File: config.mk
export PLATFORM = asap7
export DESIGN_NAME = limber_gnrl_rr_arb_flat
export DESIGN_NICKNAME = d
export VERILOG_FILES = /design/src/rtl/limber_gnrl_rr_arb_if.sv /design/src/rtl/limber_gnrl_rr_arb.sv /design/src/flat_wrapper.sv
export SDC_FILE = /design/constraint.sdc
export NUM_CORES = 1
export LEC_CHECK = 0
export BUFFER_PORTS_ARGS = -buffer_cell BUFx2_ASAP7_75t_R
export CAP_MARGIN = 25
export CORE_MARGIN = 3
export CORE_UTILIZATION = 42
export CORNER = TC
export DETAILED_ROUTE_END_ITERATION = 16
export MAX_ROUTING_LAYER = M5
export PLACE_DENSITY = 0.82
export SETUP_SLACK_MARGIN = 10.0
export SYNTH_ARGS = -nofsm -noshare
export SYNTH_HDL_FRONTEND = slang
export SYNTH_SLANG_ARGS = --single-unit
File: constraint.sdc
# times in ps, capacitances in fF
create_clock -name clk -period 400 [get_ports clk]
set_clock_uncertainty 5 [all_clocks]
set_input_delay 80 -clock clk [delete_from_list [all_inputs] [get_ports clk]]
set_output_delay 80 -clock clk [all_outputs]
set_load 1 [all_outputs]
File: src/rtl/limber_gnrl_rr_arb_if.sv
// Valid/ready bundle for the round-robin arbiter: NREQ requester channels in, one registered beat out.
// The master modport is the arbiter side; the slave modport is the requesters plus downstream.
interface limber_gnrl_rr_arb_if #(
    parameter int NREQ = 4,
    parameter int DW   = 32
);
    localparam int IDW = (NREQ > 1) ? $clog2(NREQ) : 1;

    logic [NREQ-1:0]    req_valid;
    logic [NREQ-1:0]    req_ready;
    logic [NREQ*DW-1:0] req_data;
    logic               out_valid;
    logic               out_ready;
    logic [DW-1:0]      out_data;
    logic [IDW-1:0]     out_id;

    modport master (
        input  req_valid, req_data, out_ready,
        output req_ready, out_valid, out_data, out_id
    );

    modport slave (
        output req_valid, req_data, out_ready,
        input  req_ready, out_valid, out_data, out_id
    );
endinterface

File: src/rtl/limber_gnrl_rr_arb.sv
// Round-robin arbiter feeding a single registered valid/ready stage.
// The winner of each capture becomes lowest priority for the next one.
module limber_gnrl_rr_arb #(
    parameter int NREQ = 4,
    parameter int DW   = 32
) (
    input logic                clk,
    input logic                rst,
    limber_gnrl_rr_arb_if.master bus
);
    localparam int IDW = (NREQ > 1) ? $clog2(NREQ) : 1;

    logic [IDW-1:0]     ptr;
    logic [IDW-1:0]     win;
    logic [IDW-1:0]     ptr_nxt;
    logic               found;
    logic               load_en;
    logic [DW-1:0]      win_data;
    logic [2*NREQ-1:0]  valid_rot;
    logic [NREQ-1:0]    grant;

    logic               out_valid_q;
    logic [DW-1:0]      out_data_q;
    logic [IDW-1:0]     out_id_q;

    // The register can take a new beat when empty or being drained; nothing is accepted in reset.
    assign load_en = (!out_valid_q || bus.out_ready) && !rst;

    // Rotate the valid vector so position 0 is the current priority pointer.
    always_comb begin
        int sum;
        win       = '0;
        found     = 1'b0;
        sum       = 0;
        valid_rot = {bus.req_valid, bus.req_valid} >> ptr;
        for (int k = 0; k < NREQ; k++) begin
            if (!found && valid_rot[k]) begin
                found = 1'b1;
                sum   = int'(ptr) + k;
                if (sum >= NREQ) begin
                    sum = sum - NREQ;
                end
                win = IDW'(sum);
            end
        end
    end

    always_comb begin
        grant    = '0;
        win_data = '0;
        for (int k = 0; k < NREQ; k++) begin
            if (win == IDW'(k)) begin
                grant[k] = found;
                win_data = bus.req_data[k*DW +: DW];
            end
        end
    end

    assign ptr_nxt       = (win == IDW'(NREQ - 1)) ? '0 : win + 1'b1;
    assign bus.req_ready = load_en ? grant : '0;

    always_ff @(posedge clk) begin
        if (rst) begin
            out_valid_q <= 1'b0;
            out_data_q  <= '0;
            out_id_q    <= '0;
            ptr         <= '0;
        end else if (load_en) begin
            if (found) begin
                out_valid_q <= 1'b1;
                out_data_q  <= win_data;
                out_id_q    <= win;
                ptr         <= ptr_nxt;
            end else begin
                // Drain with nothing to refill: data/id keep their last values.
                out_valid_q <= 1'b0;
            end
        end
    end

    assign bus.out_valid = out_valid_q;
    assign bus.out_data  = out_data_q;
    assign bus.out_id    = out_id_q;
endmodule

File: src/flat_wrapper.sv
// flat-port wrapper written by rule: the top's interface ports become plain ports
module limber_gnrl_rr_arb_flat 
#(
    parameter int NREQ = 4,
    parameter int DW   = 32
)
  (clk, rst, bus_req_valid, bus_req_data, bus_out_ready, bus_req_ready, bus_out_valid, bus_out_data, bus_out_id);
  limber_gnrl_rr_arb_if #(.NREQ(NREQ), .DW(DW)) bus_i ();
  input logic clk;
  input logic rst;
  input wire logic [$bits(bus_i.req_valid)-1:0] bus_req_valid;
  input wire logic [$bits(bus_i.req_data)-1:0] bus_req_data;
  input wire logic [$bits(bus_i.out_ready)-1:0] bus_out_ready;
  output wire logic [$bits(bus_i.req_ready)-1:0] bus_req_ready;
  output wire logic [$bits(bus_i.out_valid)-1:0] bus_out_valid;
  output wire logic [$bits(bus_i.out_data)-1:0] bus_out_data;
  output wire logic [$bits(bus_i.out_id)-1:0] bus_out_id;
  assign bus_i.req_valid = bus_req_valid;
  assign bus_i.req_data = bus_req_data;
  assign bus_i.out_ready = bus_out_ready;
  assign bus_req_ready = bus_i.req_ready;
  assign bus_out_valid = bus_i.out_valid;
  assign bus_out_data = bus_i.out_data;
  assign bus_out_id = bus_i.out_id;
  limber_gnrl_rr_arb #(.NREQ(NREQ), .DW(DW)) u_core (.clk(clk), .rst(rst), .bus(bus_i));
endmodule
==> impl_metrics.csv, run 1 <==
group,metric,value,unit
job,drv_cap,0,
floorplanning,start_util,43.6,%
clock_tree,cts-root-buf,"BUFx2",
synth,synthFlopType,"DFFHQNx1",
setup_path,crit_arrival,277,ps
clock_tree,cts_resized,0,
finish,final_common_cell,"BUFx2",
finish,syn_to_final_growth,35.9,%
global_routing,grtUsageTotal,8.30,%
synth,synth_compound_area_share,33.8,%
drt,ant_nets,0,
setup_path,cp_slowest_cell,"DFFHQNx1",
setup_path,critical_path_class,"reg -> out",
drt,routed_via_density,6.46,
global_routing,grt-ovfl-total,0,
sta,finalCritPeriodShare,90.4,%
sta,worstMarginPinSlew,123,ps
clock_tree,cts_made_buffers,5,
synth,yosysWarnings,1,
clock_tree,clockBufferDepth,2,
synth,netlist_instances,325,
drt,wl_per_cell,2.43,um
synth,synth_comb_area_leader,"compound AO/OA/AOI/OAI gates",
drt,num_vias,3593,
floorplanning,core_area,86.3,sq um
sta,rsz0062_at_grt,"false",
pwr,p_leak,0.0457,uW
sta,finalMaxSlewViolations,0,
finish,layout_common_cells,"BUFx2, AND2x2, INVx1, DFFHQNx1, AO21x1",
finish,drive_above_1_share,73.2,%
sta,max_freq,2770,MHz
setup_path,path_buf_inv,1,
floorplanning,die_y,15.5,um
min_path,hp-class,"in -> reg",
clock_tree,cts_tree,"done",
place,dpl_cell_area,50.6,sq um
clock_tree,path_clk_slew,34,ps
sta,relSlewSlack,61.6,%
synth,synth_area_per_cell,0.116,sq um
synth,synth-seq-cells,37,
drt,first_iter_violations,87,
drt,finalWirelength,1350,um
place,place_hpwl,1150,um
finish,num-fill-cells,473,
clock_tree,htreeDepth,2,
sta,finalCriticalPeriod,362,ps
pwr,vdd_drop_max,2700,uV
sta,fin_setup_tns,0,ps
finish,multiInputGateArea,22.7,sq um
floorplanning,die_area,239,sq um
floorplanning,num_rows,34,
place,place.gp.congestion,0.563,
synth,synth.net_count,460,
global_routing,grt_pass1_vias,3387,
finish,diodes,0,
floorplanning,io-pin-count,174,
place,io_buffers,173,
setup_path,cp-end-kind,"output pin",
clock_tree,hold_buffers,0,
sta,setup_viol,0,
place,dpl_worst_slack,62.1,ps
finish,postLayoutCellArea,51.1,sq um
synth,netlist_area,37.6,sq um
floorplanning,die_w,15.5,um
clock_tree,clock_sinks,37,
global_routing,grt_max_degree,44,
sta,setup_ws,38.5,ps
synth,synth_fa_ha_area_share,0,%
synth,yosys.area_share.simple,26.1,%
finish,nets,623,
clock_tree,insertion_delay,52,ps
pwr,power.density,8960,nW/um^2
drt,drc,0,
synth,async_flop_share,0,%
global_routing,grt_pass1_wl,1910,um
synth,ys_types,23,
setup_path,worstSetupStartpointType,"flip-flop",
sta,finalHoldViolCount,0,
clock_tree,cts_setup_buffers,0,
status,outcome,"finished clean",
finish,final-seq-area,10.8,sq um
pwr,power,458,uW
synth,synthXorXnorAreaFrac,0.426,%
setup_path,max_stage_delay,70,ps
synth,yosysSeqAreaShare,28.7,%
setup_path,path_max_fanout,5,
setup_path,required,315,ps
drt,dr.pass1.iters,3,
setup_path,crit_family,"compound AO/OA/AOI/OAI gates",
setup_path,path_cells,"AND2x2 > AO21x2 > AO221x2 > NAND2x1 > NOR2x1 > BUFx2",
## worst register-to-register path, stage by stage, from the launching register on
cell,delay [ps]
DFFHQNx1,70
AND2x2,30
AO21x2,26
AO221x2,44
BUFx6f,30
AND2x2,57
OA21x2,23
AO221x2,34
## registers in the layout, summed over array words and instances, names as in the netlist
register and flops:
u_core.bus.out_data 32, u_core.bus.out_id 2, u_core.bus.out_valid 1, u_core.ptr 2
## Yosys cell counts, types with 2 or more instances
cell | instances | area share, %
OA211x2 | 2 | 0.62
AO221x2 | 31 | 13
BUFx2 | 9 | 1.7
BUFx3 | 7 | 1.6
OA21x2 | 34 | 9.2
DFFHQNx1 | 37 | 29
AND3x1 | 4 | 0.93
AO221x1 | 2 | 0.77
BUFx4f | 4 | 1.2
BUFx6f | 4 | 1.5
NAND2x1 | 2 | 0.46
AND2x2 | 100 | 23
INVx1 | 42 | 4.9
AO21x1 | 35 | 8.1
NOR2x1 | 4 | 0.93
## path summary, 6_finish.rpt
check | from | endpoint | slack, ps | depth (start not counted)
setup / recovery | u_core.ptr[1]$_SDFFE_PP0P_ | bus_req_ready[0] | 38 | 6
hold / removal | rst | u_core.ptr[1]$_SDFFE_PP0P_ | 45 | 3
setup reg to reg | u_core.ptr[1]$_SDFFE_PP0P_ | u_core.bus.out_data[17]$_SDFFE_PP0P_ | 78 | 7
hold reg to reg | u_core.bus.out_id[1]$_SDFFE_PP0P_ | u_core.bus.out_id[1]$_SDFFE_PP0P_ | 60 | 2
## report_power, final
part	switching (uW)	internal [uW]
clock network	35.3	19.8
logic	104	138
registers	8.42	153
## logic make-up after synthesis
logic type	after synthesis
buffers and inverters	66
and+or+nand+nor	112
xor gates and xnor gates	1
DFF	37
AOI/OAI and AO/OA	109
## layout make-up
cell class	instances	share of cell area (%)
Inverter	42	3.59
Sequential cell	37	21.1
Tap cell	68	3.88
Timing Repair Buffer	180	26.0
Clock buffer	7	1.08
Multi-Input combinational cell	222	44.4
## layer usage
layer | routed length [um] | global-route usage (%) | share of wire, %
M4 | 169 | 3.62 | 13
M2 | 430 | 11.2 | 32
M6 | 0 | - | 0
M7 | 0 | - | 0
M5 | 191 | 5.29 | 14
M3 | 557 | 11.6 | 41
## through the flow
stage | hold slack (ps) | util [%] | instances
after floorplan | 62.3 | - | 325
after global placement | 60.3 | 58.6 | 549
after detailed placement | 60.9 | 58.6 | 549
after CTS | 42.7 | 59.3 | 556
after global routing | 41.8 | 59.3 | 556
final | 44.9 | 59.3 | 556
Power figures use the tool's default switching activity.
==> run 2, diff against run 1 <==
--- a/config.mk
+++ b/config.mk
@@ -7,12 +7,13 @@
 export LEC_CHECK = 0
 export BUFFER_PORTS_ARGS = -buffer_cell BUFx2_ASAP7_75t_R
 export CAP_MARGIN = 25
+export CORE_ASPECT_RATIO = 2
 export CORE_MARGIN = 3
 export CORE_UTILIZATION = 42
 export CORNER = TC
 export DETAILED_ROUTE_END_ITERATION = 16
-export MAX_ROUTING_LAYER = M5
 export PLACE_DENSITY = 0.82
+export RECOVER_POWER = 25
 export SETUP_SLACK_MARGIN = 10.0
 export SYNTH_ARGS = -nofsm -noshare
 export SYNTH_HDL_FRONTEND = slang
==> impl_metrics.csv, run 2 (synthesis gave the netlist of run 1 again) <==
group,metric,value,unit
drt,ant_nets,0,
drt,wl_per_cell,2.45,um
min_path,hp-class,"in -> reg",
floorplanning,die_area,246,sq um
clock_tree,clockBufferDepth,2,
sta,whs,45.7,ps
clock_tree,cts-root-buf,"BUFx4",
sta,finalMaxSlewViolations,0,
floorplanning,core_area,86.1,sq um
finish,syn_to_final_growth,38.7,%
place,place.gp.congestion,0.559,
drt,first_iter_violations,92,
sta,worstMarginPinSlew,115,ps
clock_tree,path_clk_slew,22,ps
place,placed_cells,577,
floorplanning,die_w,12.7,um
status,outcome,"finished clean",
drt,drt-m2-wl,345,um
sta,relSlewSlack,64.2,%
setup_path,r2r_start,"u_core.ptr[1]$_SDFFE_PP0P_",
pwr,vdd_drop_max,2130,uV
finish,diodes,0,
finish,layout_common_cells,"BUFx2, AND2x2, INVx1, DFFHQNx1, AO21x1",
setup_path,cp-startpoint,"u_core.ptr[1]$_SDFFE_PP0P_",
clock_tree,insertion_delay,55,ps
clock_tree,cts_tree,"done",
min_path,min_from,"rst",
sta,finalCritPeriodShare,91.5,%
clock_tree,cts_made_buffers,5,
sta,finalCriticalPeriod,366,ps
sta,finalHoldViolCount,0,
sta,setup_viol,0,
setup_path,cp-end-kind,"output pin",
global_routing,grt_max_degree,35,
global_routing,grt-ovfl-total,0,
pwr,power,472,uW
floorplanning,start_util,43.7,%
drt,finalWirelength,1430,um
clock_tree,htreeDepth,2,
drt,drc,0,
finish,final_cells,585,
setup_path,critical_path_class,"reg -> out",
clock_tree,clock_sinks,37,
sta,fin_setup_tns,0,ps
job,drv_cap,0,
floorplanning,num_rows,48,
drt,routed_via_density,6.11,
global_routing,grt_pass1_vias,3697,
place,place_hpwl,1240,um
sta,rsz0062_at_grt,"false",
drt,num_vias,3577,
finish,drive_above_1_share,73.2,%
setup_path,required,315,ps
floorplanning,die_y,19.4,um
global_routing,grt_pass1_wl,2060,um
setup_path,crit_arrival,281,ps
global_routing,grtUsageTotal,6.82,%
sta,max_freq,2730,MHz
drt,wl_m3,583,um
setup_path,path_max_fanout,7,
finish,largest_reg_flops,32,
pwr,power.density,9050,nW/um^2
finish,nets,624,
finish,final_common_cell,"BUFx2",
pwr,p_leak,0.0461,uW
place,io_buffers,173,
floorplanning,io-pin-count,174,
drt,dr.pass1.iters,4,
drt,wl_m4,204,um
setup_path,worstSetupStartpointType,"flip-flop",
==> run 2: changes by cell type in the layout (fill, tap and decap cells not counted) <==
cell / delta
BUFx3: +1
BUFx2: -5
BUFx4: +5
==> run 2: metal layers <==
metal / GRT usage, % / vias to the layer above / part of all wire [%]
M1: - / 1424 / -
M2: 8.61 / 1784 / 24
M3: 12.1 / 250 / 41
M4: 5.20 / 119 / 14
M5: 8.55 / 0 / 21
M6: 0 / 0 / 0
M7: 0 / - / 0
==> run 2: per-stage QoR <==
step | worst slack (ps) | cell area [sq um] | utilization, %
floorplan | 71.2 | 37.6 | -
detailed placement | 45.6 | 51.4 | 59.7
finish | 33.9 | 52.2 | 60.6
CTS | 34.6 | 52.2 | 60.6
global route | 27.1 | 52.2 | 60.6
global placement | 47.5 | 51.4 | 59.7
==> run 2: cell type report <==
cell class | instances | area (sq um)
fillers | 507 | 33.9
clock buffers | 7 | 0.700
inverters | 42 | 1.84
well taps | 96 | 2.80
multi-input cells | 222 | 22.7
repair buffers | 181 | 13.4
flip-flops and latches | 37 | 10.8
==> run 2: timing repair <==
action	in CTS	in global routing
resized for setup	0	0
hold buffers	0	0
setup endpoints to repair	1	0
setup buffers	1	0
hold endpoints to repair	0	0
==> run 2: critical path, stage by stage, from the launching register on <==
cell and delay, ps:
DFFHQNx1 67, AND2x2 31, AO21x2 27, AOI221x1 44, AND3x1 36, BUFx2 20
==> run 2: path summary, 6_finish.rpt <==
path                                         end  slack [ps]  cells after the start
min reg2reg    u_core.bus.out_id[1]$_SDFFE_PP0P_          61                      2
max reg2reg  u_core.bus.out_data[4]$_SDFFE_PP0P_          60                      8
max                             bus_req_ready[1]          34                      5
min                   u_core.ptr[1]$_SDFFE_PP0P_          46                      3
==> run 2: report_power, final <==
group	switching, uW	internal (uW)	leakage, uW	total (uW)
clock network	35.9	29.7	0.000801	65.6
logic	106	139	0.0369	244
registers	8.90	154	0.00839	162
==> run 3, diff against run 2 <==
--- a/config.mk
+++ b/config.mk
@@ -12,7 +12,7 @@
 export CORE_UTILIZATION = 42
 export CORNER = TC
 export DETAILED_ROUTE_END_ITERATION = 16
-export PLACE_DENSITY = 0.82
+export PLACE_DENSITY = 0.77
 export RECOVER_POWER = 25
 export SETUP_SLACK_MARGIN = 10.0
 export SYNTH_ARGS = -nofsm -noshare
==> impl_metrics.csv, run 3 (synthesis gave the netlist of run 1 again) <==
group,metric,value,unit
finish,drive_above_1_share,73.2,%
finish,diodes,0,
clock_tree,htreeDepth,2,
clock_tree,cts_setup_buffers,0,
drt,wl_per_cell,2.40,um
global_routing,grt_pass1_wl,2000,um
sta,worstMarginPinSlew,120,ps
setup_path,cp_slowest_cell,"DFFHQNx1",
sta,finalMaxSlewViolations,0,
finish,layout_common_cells,"BUFx2, AND2x2, INVx1, DFFHQNx1, AO21x1",
sta,finalCriticalPeriod,366,ps
clock_tree,cts-root-buf,"BUFx4",
pwr,power.density,9690,nW/um^2
clock_tree,cts_resized,0,
floorplanning,die_area,246,sq um
drt,num_vias,3546,
sta,fin_setup_tns,0,ps
pwr,vdd_drop_max,2650,uV
sta,rsz0062_at_grt,"false",
finish,largest_reg_flops,32,
min_path,hp-class,"in -> reg",
setup_path,worstSetupStartpointType,"flip-flop",
floorplanning,start_util,43.7,%
clock_tree,insertion_delay,56,ps
setup_path,path_buf_inv,1,
floorplanning,core_area,86.1,sq um
pwr,p_sw,152,uW
clock_tree,path_clk_slew,23,ps
pwr,cellInternalPower,359,uW
place,place_hpwl,1200,um
drt,first_iter_violations,120,
setup_path,r2r_slack,83,ps
setup_path,crit_family,"compound AO/OA/AOI/OAI gates",
setup_path,path_cells,"AND2x2 > AO21x2 > AO221x2 > NAND2x1 > NOR2x1 > BUFx2",
sta,setup_viol,0,
sta,whs,45.0,ps
drt,drc,0,
job,drv_cap,0,
place,io_buffers,173,
floorplanning,num_rows,48,
global_routing,grtUsageTotal,6.67,%
clock_tree,cts_made_buffers,5,
global_routing,grt_pass1_vias,3621,
pwr,p_leak,0.0470,uW
sta,finalCritPeriodShare,91.6,%
floorplanning,die_y,19.4,um
pwr,p_clk_share,21.0,%
place,place.gp.congestion,0.548,
pwr,p_comb_share,47.2,%
setup_path,cp-end-kind,"output pin",
drt,ant_nets,0,
drt,finalWirelength,1400,um
clock_tree,hold_buffers,0,
setup_path,path_max_fanout,5,
drt,dr.pass1.iters,4,
setup_path,critical_path_class,"reg -> out",
floorplanning,die_w,12.7,um
finish,final_common_cell,"BUFx2",
clock_tree,clockBufferDepth,2,
sta,max_freq,2730,MHz
global_routing,grt_max_degree,42,
pwr,switching_share,29.7,%
finish,nets,622,
setup_path,max_stage_delay,68,ps
sta,relSlewSlack,62.3,%
setup_path,required,315,ps
status,outcome,"finished clean",
sta,finalHoldViolCount,0,
finish,syn_to_final_growth,39.9,%
clock_tree,clock_sinks,37,
setup_path,crit_arrival,281,ps
floorplanning,io-pin-count,174,
pwr,seqPwrFrac,31.8,%
global_routing,grt-ovfl-total,0,
drt,routed_via_density,6.07,
clock_tree,cts_tree,"done",
run 3: changes by cell type in the layout (fill, tap and decap cells not counted):
cell    change
BUFx2       -1
BUFx3       -2
BUFx4f      -1
BUFx24      +1
BUFx10      +2
run 3: power by group through the flow:
| stage | clock (uW) | combinational, uW | sequential, uW |
|---|---|---|---|
| 3_3_place_gp | 0 | 241 | 167 |
| 3_5_place_dp | 0 | 244 | 167 |
| 4_1_cts | 108 | 245 | 162 |
| 6_report | 107 | 241 | 162 |
| 2_1_floorplan | 0 | 189 | 166 |
| 5_1_grt | 112 | 255 | 164 |
run 3: layout make-up:
class                   count  area [sq um]
clock buffers               8          1.36
fillers                   475          33.4
inverters                  42          1.84
multi-input cells         222          22.7
flip-flops and latches     37          10.8
well taps                  96          2.80
repair buffers            179          13.2
run 3: per-layer routing:
metal	GRT usage (%)	up-vias	wire, um
M1	-	1421	-
M2	8.60	1685	333
M3	10.6	294	511
M4	5.25	142	219
M5	9.60	4	338
M6	0	0	0
M7	0	-	0
run 3: worst reg2reg max path, stage delays in order (launching register included):
cell and delay [ps]:
DFFHQNx1 68, AND2x2 31, AO21x2 26, AO221x2 45, BUFx6f 32, AND2x2 49, OA21x2 23, AO221x2 34
run 3: path summary, 6_finish.rpt:
check                                             end  depth (start not counted)                               from
hold / removal             u_core.ptr[1]$_SDFFE_PP0P_                          3                                rst
hold reg to reg     u_core.bus.out_id[1]$_SDFFE_PP0P_                          2  u_core.bus.out_id[1]$_SDFFE_PP0P_
setup reg to reg  u_core.bus.out_data[8]$_SDFFE_PP0P_                          7         u_core.ptr[1]$_SDFFE_PP0P_
setup / recovery                     bus_req_ready[0]                          6         u_core.ptr[1]$_SDFFE_PP0P_
run 3: stage by stage:
step                      std cells  worst slack [ps]  util, %  area, sq um  total power [uW]
final                           584              33.7     61.2         52.7               510
after global routing            584              24.5     61.2         52.7               530
after CTS                       584              33.8     61.2         52.7               515
after detailed placement        576              57.9     59.6         51.3               411
after global placement          576              62.0     59.6         51.3               408
after floorplan                 325              71.2        -         37.6               355
